## src/rtl/abro_cond_pkg.sv

```systemverilog
// Shared types and constants for the ABRO input conditioner.
package abro_cond_pkg;

  typedef enum logic [1:0] {
    DB_LOW  = 2'b00,
    DB_RISE = 2'b01,
    DB_HIGH = 2'b10,
    DB_FALL = 2'b11
  } db_state_t;

  localparam int              GLITCH_CNT_W   = 8;
  localparam logic [7:0]      GLITCH_CNT_MAX = 8'hFF;

endpackage

```

## src/rtl/abro_debounce_ch.sv

```systemverilog
// One conditioning channel: synchroniser chain, debounce FSM with qualifying
// counter, registered rising-edge pulse.
// Optional: ABRO_COND_GLITCH_CNT_EN adds a saturating count of aborted
// transitions, exported on glitch_cnt.
//
// state   | meaning
// DB_LOW  | debounced level 0, input agrees
// DB_RISE | input went 1, counting consecutive 1 samples
// DB_HIGH | debounced level 1, input agrees
// DB_FALL | input went 0, counting consecutive 0 samples
module abro_debounce_ch
  import abro_cond_pkg::*;
#(
  parameter int SYNC_STAGES     = 2,
  parameter int DEBOUNCE_CYCLES = 4,
  parameter int CNT_W           = $clog2(DEBOUNCE_CYCLES + 1)
) (
  input  logic clk,
  input  logic reset,
  input  logic raw,
`ifdef ABRO_COND_GLITCH_CNT_EN
  output logic [GLITCH_CNT_W-1:0] glitch_cnt,
`endif
  output logic lvl,
  output logic rise
);

  localparam logic [CNT_W-1:0] CNT_ONE  = CNT_W'(1);
  localparam logic [CNT_W-1:0] CNT_LAST = CNT_W'(DEBOUNCE_CYCLES - 1);

  logic [SYNC_STAGES-1:0] sync_q;
  logic                   sync;
  db_state_t              state_q;
  logic [CNT_W-1:0]       cnt_q;
  logic                   lvl_q;
  logic                   rise_q;

  assign sync = sync_q[SYNC_STAGES-1];

  // Shift the raw input through the synchroniser chain.
  always_ff @(posedge clk) begin
    if (reset) sync_q <= '0;
    else       sync_q <= {sync_q[SYNC_STAGES-2:0], raw};
  end

  // Debounce FSM; level and pulse are registered alongside the state.
  always_ff @(posedge clk) begin
    if (reset) begin
      state_q <= DB_LOW;
      cnt_q   <= '0;
      lvl_q   <= 1'b0;
      rise_q  <= 1'b0;
    end else begin
      rise_q <= 1'b0;
      unique case (state_q)
        DB_LOW: begin
          if (sync) begin
            if (DEBOUNCE_CYCLES == 1) begin
              state_q <= DB_HIGH;
              lvl_q   <= 1'b1;
              rise_q  <= 1'b1;
            end else begin
              state_q <= DB_RISE;
              cnt_q   <= CNT_ONE;
            end
          end
        end
        DB_RISE: begin
          if (!sync) begin
            state_q <= DB_LOW;
            cnt_q   <= '0;
          end else if (cnt_q == CNT_LAST) begin
            state_q <= DB_HIGH;
            cnt_q   <= '0;
            lvl_q   <= 1'b1;
            rise_q  <= 1'b1;
          end else begin
            cnt_q <= cnt_q + CNT_ONE;
          end
        end
        DB_HIGH: begin
          if (!sync) begin
            if (DEBOUNCE_CYCLES == 1) begin
              state_q <= DB_LOW;
              lvl_q   <= 1'b0;
            end else begin
              state_q <= DB_FALL;
              cnt_q   <= CNT_ONE;
            end
          end
        end
        DB_FALL: begin
          if (sync) begin
            state_q <= DB_HIGH;
            cnt_q   <= '0;
          end else if (cnt_q == CNT_LAST) begin
            state_q <= DB_LOW;
            cnt_q   <= '0;
            lvl_q   <= 1'b0;
          end else begin
            cnt_q <= cnt_q + CNT_ONE;
          end
        end
        default: begin
          state_q <= DB_LOW;
          cnt_q   <= '0;
        end
      endcase
    end
  end

  assign lvl  = lvl_q;
  assign rise = rise_q;

`ifdef ABRO_COND_GLITCH_CNT_EN
  logic                    abort;
  logic [GLITCH_CNT_W-1:0] glitch_q;
  logic [GLITCH_CNT_W-1:0] glitch_d;

  // An abort is the input reverting before the qualifying count completes.
  always_comb begin
    abort    = ((state_q == DB_RISE) && !sync) || ((state_q == DB_FALL) && sync);
    glitch_d = glitch_q;
    if (abort && (glitch_q != GLITCH_CNT_MAX)) glitch_d = glitch_q + 8'd1;
  end

  // Saturating glitch counter, cleared only by reset.
  always_ff @(posedge clk) begin
    if (reset) glitch_q <= '0;
    else       glitch_q <= glitch_d;
  end

  assign glitch_cnt = glitch_q;
`endif

endmodule

```

## src/rtl/abro_input_conditioner.sv

```systemverilog
// Front-end for the ABRO FSM: three conditioned channels (A, B, restart R).
// A restart pulse suppresses the A/B rise pulses in the same cycle so the
// FSM never sees a restart and an event together; levels pass untouched.
// Optional: ABRO_COND_GLITCH_CNT_EN exports per-channel glitch counters.
module abro_input_conditioner
  import abro_cond_pkg::*;
#(
  parameter int SYNC_STAGES     = 2,
  parameter int DEBOUNCE_CYCLES = 4,
  parameter int CNT_W           = $clog2(DEBOUNCE_CYCLES + 1)
) (
  input  logic clk,
  input  logic reset,
  input  logic a_raw,
  input  logic b_raw,
  input  logic r_raw,
`ifdef ABRO_COND_GLITCH_CNT_EN
  output logic [GLITCH_CNT_W-1:0] glitch_cnt_a,
  output logic [GLITCH_CNT_W-1:0] glitch_cnt_b,
  output logic [GLITCH_CNT_W-1:0] glitch_cnt_r,
`endif
  output logic a_lvl,
  output logic b_lvl,
  output logic a_rise,
  output logic b_rise,
  output logic r_pulse
);

  logic a_rise_ch;
  logic b_rise_ch;
  logic r_lvl_unused;

  abro_debounce_ch #(
    .SYNC_STAGES(SYNC_STAGES), .DEBOUNCE_CYCLES(DEBOUNCE_CYCLES), .CNT_W(CNT_W)
  ) u_ch_a (
    .clk(clk), .reset(reset), .raw(a_raw),
`ifdef ABRO_COND_GLITCH_CNT_EN
    .glitch_cnt(glitch_cnt_a),
`endif
    .lvl(a_lvl), .rise(a_rise_ch)
  );

  abro_debounce_ch #(
    .SYNC_STAGES(SYNC_STAGES), .DEBOUNCE_CYCLES(DEBOUNCE_CYCLES), .CNT_W(CNT_W)
  ) u_ch_b (
    .clk(clk), .reset(reset), .raw(b_raw),
`ifdef ABRO_COND_GLITCH_CNT_EN
    .glitch_cnt(glitch_cnt_b),
`endif
    .lvl(b_lvl), .rise(b_rise_ch)
  );

  abro_debounce_ch #(
    .SYNC_STAGES(SYNC_STAGES), .DEBOUNCE_CYCLES(DEBOUNCE_CYCLES), .CNT_W(CNT_W)
  ) u_ch_r (
    .clk(clk), .reset(reset), .raw(r_raw),
`ifdef ABRO_COND_GLITCH_CNT_EN
    .glitch_cnt(glitch_cnt_r),
`endif
    .lvl(r_lvl_unused), .rise(r_pulse)
  );

  // Restart has priority over A/B events in the same cycle.
  always_comb begin
    a_rise = a_rise_ch & ~r_pulse;
    b_rise = b_rise_ch & ~r_pulse;
  end

endmodule

```

## config.mk

```make
export PLATFORM = asap7
export DESIGN_NAME = abro_input_conditioner
export DESIGN_NICKNAME = d
export VERILOG_FILES = /design/src/rtl/abro_cond_pkg.sv /design/src/rtl/abro_debounce_ch.sv /design/src/rtl/abro_input_conditioner.sv
export SDC_FILE = /design/constraint.sdc
export NUM_CORES = 1
export LEC_CHECK = 0
export ABC_CLOCK_PERIOD_IN_PS = 180
export BUFFER_PORTS_ARGS = -buffer_cell BUFx4_ASAP7_75t_R
export CORE_MARGIN = 0.75
export CORE_UTILIZATION = 40
export CORNER = TC
export DETAILED_ROUTE_END_ITERATION = 8
export SYNTH_ARGS = -nofsm -noshare
export SYNTH_HDL_FRONTEND = slang
export SYNTH_HIERARCHICAL = 1
export SYNTH_MINIMUM_KEEP_SIZE = 0
export SYNTH_SLANG_ARGS = --single-unit
```

## constraint.sdc

```tcl
# times in ps, capacitances in fF
create_clock -name clk -period 180 [get_ports clk]
set_input_delay 36 -clock clk [delete_from_list [all_inputs] [get_ports clk]]
set_output_delay 36 -clock clk [all_outputs]
set_load 0.5 [all_outputs]
```

==> results of run 1 <==
sequential cells by signal, summed over array words and instances (netlist names):
register / count
u_ch_a/sync_q: 2
u_ch_b/state_q: 2
u_ch_r/cnt_q: 3
u_ch_a/lvl: 1
u_ch_r/rise: 1
u_ch_r/state_q: 2
u_ch_r/sync_q: 2
u_ch_b/sync_q: 2
u_ch_a/rise: 1
u_ch_b/rise: 1
u_ch_a/state_q: 2
u_ch_a/cnt_q: 3
u_ch_b/lvl: 1
u_ch_b/cnt_q: 3
layout make-up:
class                   instances  area, sq um
fillers                       209         19.6
clock buffers                   3        0.219
multi-input cells              71         8.06
repair buffers                 23         2.42
flip-flops and latches         26         7.60
inverters                      17        0.977
well taps                      46         1.34
metrics by stage:
step           hold WS, ps  setup TNS, ps
2_1_floorplan         42.0              0
3_3_place_gp          49.0              0
3_5_place_dp          50.0              0
4_1_cts               3.58          -72.4
5_1_grt               2.19           -101
6_report              5.36          -63.9
routing by layer:
metal	share of wire	wire, microns
M2	0.43	98
M3	0.51	116
M7	0	0
M6	0	0
M4	0.040	9
M5	0.013	3
final timing paths:
path	cells after the start	from	to	slack, ps
worst max-delay path	4	u_ch_r/rise	b_rise	-24
worst min-delay path	2	b_raw	u_ch_b/sync_q[0]	5
worst max register to register	3	u_ch_a/state_q[1]	u_ch_a/cnt_q[2]	5
worst min register to register	1	u_ch_a/sync_q[0]	u_ch_a/sync_q[1]	44
power by group through the flow:
stage	combinational [uW]	sequential (uW)	clock, uW
floorplan	17.6	185	0
finish	23.4	177	64.6
global route	24.7	177	71.4
CTS	23.0	177	67.7
detailed placement	22.4	185	0
global placement	22.2	185	0
what timing repair did:
item                       in CTS  in global routing
setup buffers                   5                  3
resized for setup              11                  1
pin swaps                       2                  4
setup endpoints to repair       6                  8
hold endpoints to repair        0                  0
critical path: stages, from the launching register on:
cell,delay (ps)
DFFHQNx1,62
INVx2,14
INVx2,10
AND2x4,19
BUFx6f,15
==> results.cfg, run 1 <==
[status]
status = complete, but fails checks
violations = setup timing

[floorplanning]
start_util = 0.424
core-area_sq_um = 40.2
die_w_microns = 8.03
die_area_sq_um = 64.4
row_count = 23
die_y_microns = 8.03
ios = 10

[cells_and_area]
layout.nets = 147
final_cell_mix = 25 x DFFHQNx1, 13 x BUFx3, 11 x NOR2x1
layout_commonest_cell = DFFHQNx1
finalNonFillerCells = 186
drive_gt1_frac = 0.393
area_growth_pct = 21.0
final_core_util = 0.512
antenna_cells = 0
final_area_sq_um = 20.6

[logic_synthesis]
synthCells = 117
syn_nets = 122
synth_area_sq_um = 17.0
yosysWarnings = 35
syn_area_per_cell_sq_um = 0.146

[global_route]
grt_usage = 0.0476
grt.busiest_layer = M2
grt_pass1_wl_microns = 406
globalRouteOverflowTotal = 0
grt_max_degree = 14
globalRoutem2Util = 0.102
use_m4 = 0.0157
grt_pass1_vias = 970
use_m3 = 0.0970

[placement]
placed_area_sq_um = 19.4
dp.cells = 175
portBuffers = 9
pre_cts_ws_ps = 5.00
place.detailed.hpwl_microns = 174
place_congestion = 0.501

[power]
powerDensity_nw_per_um2 = 12800
p_seq_frac = 0.667
swShare = 0.234
power.internal_uw = 203
p_leak_uw = 0.0196
peakVddDrop_mv = 3.94
p_clk_frac = 0.244
share_comb_of_total_power = 0.088
power_switching_uw = 61.9
p_total_uw = 265

[timing]
finClkSkew_ps = 4.06
finalCriticalPeriod_ps = 204
fin_crit_sh = 1.13
rsz0062_at_grt = yes
final-hold-violation-count = 0
fmax_ghz = 4.91
tightest_slew_ps = 52.8
setup_viol = 5
setup_ws_ps = -23.9
relSlewSlack = 0.835
timing_max_transition_violations_final = 0

[critical_path]
worstPathArrival_ps = 168
timing.setup.critical_path_class = register to output pin
crit_path_end_kind = output pin
critPathMaxFanout = 2
start_kind = register
crit_required_ps = 144

[route]
drc_errors = 0
drt-total-wl_microns = 227
viasPerCell = 5.20
vias = 968
wire_per_inst_microns = 1.22
antenna_left = 0
drtIter0Drc = 12
drt-pass1-iter-count = 3

[min_path]
hp-class = input port to register

[clock_tree]
clk_latency_ps = 49
clock_sinks = 26
cts_root_buf = BUFx2
postCtsHoldBufs = 0
clk_pin_slew_ps = 41
clockBufferDepth = 2
numCtsBuffers = 3
cts_tree = built
h-tree-depth = 1

[run]
drv_cap = 0
Note: power is estimated with default switching activity, not from simulation.
==> run 2, diff against run 1 <==
--- a/config.mk
+++ b/config.mk
@@ -10,6 +10,7 @@
 export CORE_MARGIN = 0.75
 export CORE_UTILIZATION = 40
 export CORNER = TC
+export CTS_BUF_LIST = BUFx4_ASAP7_75t_R
 export DETAILED_ROUTE_END_ITERATION = 8
 export SYNTH_ARGS = -nofsm -noshare
 export SYNTH_HDL_FRONTEND = slang
==> results.cfg, run 2 (same netlist as run 1, synthesis figures left out) <==
[cells_and_area]
antenna_cells = 0
area_growth_pct = 20.4
layout.nets = 145
final_area_sq_um = 20.5
drive_gt1_frac = 0.384
final_cell_mix = 25 x DFFHQNx1, 11 x BUFx3, 11 x NOR2x1
finalNonFillerCells = 184
layout_commonest_cell = DFFHQNx1
largestRegisters = u_ch_a/cnt_q (3), u_ch_b/cnt_q (3), u_ch_r/cnt_q (3)

[critical_path]
critPathMaxFanout = 2
crit_required_ps = 144
start_kind = register
crit_path_end_kind = output pin
timing.setup.critical_path_class = register to output pin
worstPathArrival_ps = 167

[timing]
setup_ws_ps = -23.4
timing_max_transition_violations_final = 0
relSlewSlack = 0.829
setup_viol = 5
tightest_slew_ps = 54.6
final-hold-violation-count = 0
rsz0062_at_grt = yes
fin_crit_sh = 1.13
fmax_ghz = 4.92
finalCriticalPeriod_ps = 203
finClkSkew_ps = 2.68

[floorplanning]
die_w_microns = 8.03
start_util = 0.424
core-area_sq_um = 40.2
die_area_sq_um = 64.4
die_y_microns = 8.03
ios = 10
row_count = 23

[placement]
place.detailed.hpwl_microns = 174
portBuffers = 9
place_congestion = 0.501
placed_area_sq_um = 19.4
dp.cells = 175

[global_route]
grt_usage = 0.0470
globalRouteOverflowTotal = 0
grt_pass1_wl_microns = 401
grt_max_degree = 14
grt_pass1_vias = 961

[power]
p_total_uw = 278
p_leak_uw = 0.0194
powerDensity_nw_per_um2 = 13500
peakVddDrop_mv = 4.32

[clock_tree]
postCtsHoldBufs = 0
cts_root_buf = BUFx4
clock_sinks = 26
numCtsBuffers = 3
clockBufferDepth = 2
h-tree-depth = 1
cts_tree = built
clk_latency_ps = 53
clk_pin_slew_ps = 26

[route]
viasPerCell = 5.17
vias = 952
antenna_left = 0
drtIter0Drc = 19
drt-pass1-iter-count = 3
drc_errors = 0
wire_per_inst_microns = 1.22
drt-total-wl_microns = 225

[min_path]
hp-class = input port to register

[status]
status = complete, but fails checks
violations = setup timing

[run]
drv_cap = 0
## run 2: cell types whose count changed in the layout (fill, tap and decap cells not counted)
| cell | delta |
|---|---|
| BUFx2 | -3 |
| BUFx4 | +3 |
| BUFx3 | -2 |
## run 2: layer usage
metal	global-route usage	up-vias	routed length [microns]
M5	0.0159	0	3
M1	-	430	-
M4	0.0157	4	11
M3	0.0960	21	115
M7	0	-	0
M6	0	0	0
M2	0.100	497	94
## run 2: layout make-up
class | count | area [sq um]
clock buffers | 3 | 0.306
fillers | 209 | 19.7
inverters | 17 | 0.977
multi-input cells | 71 | 8.06
flip-flops and latches | 26 | 7.60
well taps | 46 | 1.34
repair buffers | 21 | 2.25
## run 2: power breakdown
group,internal [uW],switching (uW)
logic,12.0,10.8
clock network,30.6,47.4
registers,173,4.00
## run 2: worst paths after layout
| kind | start | to | slack (ps) | depth (start not counted) |
|---|---|---|---|---|
| hold reg to reg | u_ch_a/sync_q[0] | u_ch_a/sync_q[1] | 45 | 1 |
| setup reg to reg | u_ch_b/sync_q[1] | u_ch_b/cnt_q[2] | 5 | 3 |
| setup / recovery | u_ch_r/rise | b_rise | -23 | 4 |
| hold / removal | b_raw | u_ch_b/sync_q[0] | 6 | 2 |
## run 2: worst max-delay path, stage by stage, from the launching register on
cell and delay [ps]:
DFFHQNx1 57, INVx2 14, INVx2 10, AND2x4 19
BUFx6f 15
## run 2: what timing repair did
action | in CTS | in global routing
pin swaps | 2 | 1
resized for setup | 11 | 1
endpoints found under the setup margin | 5 | 7
setup buffers | 3 | 3
## run 2: through the flow
stage               hold slack, ps  TNS (ps)  worst slack [ps]   util
floorplan                     42.0         0              9.62      -
global route                  4.17     -92.8             -30.1  0.510
detailed placement            50.0         0              5.00  0.483
CTS                           4.92     -69.0             -26.0  0.503
global placement              49.0         0              5.29  0.483
finish                        5.65     -63.4             -23.4  0.510
==> run 3, diff against run 2 <==
--- a/config.mk
+++ b/config.mk
@@ -8,7 +8,7 @@
 export ABC_CLOCK_PERIOD_IN_PS = 180
 export BUFFER_PORTS_ARGS = -buffer_cell BUFx4_ASAP7_75t_R
 export CORE_MARGIN = 0.75
-export CORE_UTILIZATION = 40
+export CORE_UTILIZATION = 28
 export CORNER = TC
 export CTS_BUF_LIST = BUFx4_ASAP7_75t_R
 export DETAILED_ROUTE_END_ITERATION = 8
==> results.cfg, run 3 (same netlist as run 1, synthesis figures left out) <==
[status]
status = complete, but fails checks
violations = setup timing

[global_route]
grt_max_degree = 16
globalRouteOverflowTotal = 0
grt_pass1_wl_microns = 393
grt_usage = 0.0345
grt_pass1_vias = 994

[timing]
relSlewSlack = 0.830
final-hold-violation-count = 0
rsz0062_at_grt = yes
setup_ws_ps = -24.6
holdWs_ps = 3.83
setup_tns_ps = -67.4
tightest_slew_ps = 54.5
setup_viol = 5
timing_max_transition_violations_final = 0
finClkSkew_ps = 3.66
fin_crit_sh = 1.14
finalCriticalPeriod_ps = 205
fmax_ghz = 4.89

[min_path]
min_to = u_ch_b/sync_q[0]
hold_depth = 2
min_from = b_raw
hp-class = input port to register

[clock_tree]
cts_root_buf = BUFx4
clockBufferDepth = 2
h-tree-depth = 1
cts_tree = built
clk_pin_slew_ps = 28
numCtsBuffers = 3
postCtsHoldBufs = 0
clock_sinks = 26
clk_latency_ps = 55

[critical_path]
timing.setup.critical_path_class = register to output pin
reg2reg_depth = 3
crit_chain = INVx2 -> INVx2 -> AND2x4 -> BUFx6f
start_kind = register
crit_path_end_kind = output pin
cp_common_cell = INVx2
worstReg2RegEnd = u_ch_b/cnt_q[2]
crit_required_ps = 144
crit_slowest_cell = DFFHQNx1
worst-r2r-setup-slack_ps = 5
r2r-start = u_ch_b/sync_q[1]
critPathMaxFanout = 2
worstPathArrival_ps = 169
crit_path_max_incr_delay_ps = 58

[route]
drc_errors = 0
drt-total-wl_microns = 217
drtIter0Drc = 16
wire_per_inst_microns = 1.11
vias = 958
viasPerCell = 4.89
drt-pass1-iter-count = 2
antenna_left = 0

[floorplanning]
start_util = 0.290
core-area_sq_um = 58.8
ios = 10
die_w_microns = 9.30
row_count = 28
die_area_sq_um = 86.5
die_y_microns = 9.30

[cells_and_area]
largestRegisters = u_ch_a/cnt_q (3), u_ch_b/cnt_q (3), u_ch_r/cnt_q (3)
regArea_sq_um = 7.60
layout.nets = 146
final_cell_mix = 25 x DFFHQNx1, 13 x BUFx3, 11 x NOR2x1
multi_input_area_sq_um = 8.06
layout_commonest_cell = DFFHQNx1
drive_gt1_frac = 0.393
antenna_cells = 0
n_fill_cell = 285
area_growth_pct = 22.8

[placement]
portBuffers = 9
place_congestion = 0.483
place.detailed.hpwl_microns = 173

[power]
powerDensity_nw_per_um2 = 13600
p_leak_uw = 0.0194
peakVddDrop_mv = 3.60

[run]
drv_cap = 0
-- run 3: cell types whose count changed in the layout (fill, tap and decap cells not counted) --
cell | previous run | this run
BUFx3 | 11 | 13
BUFx6f | 6 | 5
INVx3 | 0 | 1
-- run 3: per-layer routing --
metal	GRT usage	wire, microns	vias to the layer above
M2	0.0720	95	494
M3	0.0693	105	28
M7	0	0	-
M5	0.0108	4	0
M6	0	0	0
M4	0.0155	12	4
M1	-	-	432
-- run 3: area by class of cell --
cell class | instances | share of cell area
Clock buffer | 3 | 0.0146
Clock inverter | 1 | 0.00348
Inverter | 17 | 0.0467
Multi-Input combinational cell | 71 | 0.385
Sequential cell | 26 | 0.363
Tap cell | 56 | 0.0780
Timing Repair Buffer | 22 | 0.109
-- run 3: stage by stage --
| stage | util | area [sq um] | worst slack [ps] | std cells | total power [uW] |
|---|---|---|---|---|---|
| CTS | 0.351 | 20.6 | -25.9 | 193 | 287 |
| global route | 0.356 | 20.9 | -31.5 | 196 | 294 |
| detailed placement | 0.335 | 19.7 | 4.94 | 185 | 207 |
| global placement | 0.335 | 19.7 | 5.75 | 185 | 206 |
| finish | 0.356 | 20.9 | -24.6 | 196 | 285 |
| floorplan | - | 17.0 | 9.62 | 117 | 202 |
-- run 3: worst max-delay path, delay by kind of cell, from the launching register on --
family | cells | cell delay, ps
flops | 1 | 58
simple gates | 1 | 20
buf+inv | 3 | 38
-- run 3: power by group --
part	internal [uW]	switching [uW]
Sequential	173	4.21
Combinational	12.1	10.6
Clock	32.8	52.3
Total	218	67.1
-- run 3: worst max-delay path by stage --
stage	endpoint	cells past startpoint	start
after floorplan	u_ch_a/cnt_q[2]	3	u_ch_a/sync_q[1]
after global placement	u_ch_a/cnt_q[2]	3	u_ch_a/state_q[1]
after detailed placement	u_ch_b/cnt_q[1]	3	u_ch_b/sync_q[1]
after CTS	a_rise	4	u_ch_r/rise
after global routing	a_rise	4	u_ch_r/rise
final	a_rise	4	u_ch_r/rise
-- run 3: what timing repair did --
action / in CTS / in global routing
cloned: 0 / 0
gates resized for setup: 11 / 1
endpoints found under the setup margin: 5 / 8
pin swaps: 2 / 1
setup buffers: 4 / 3
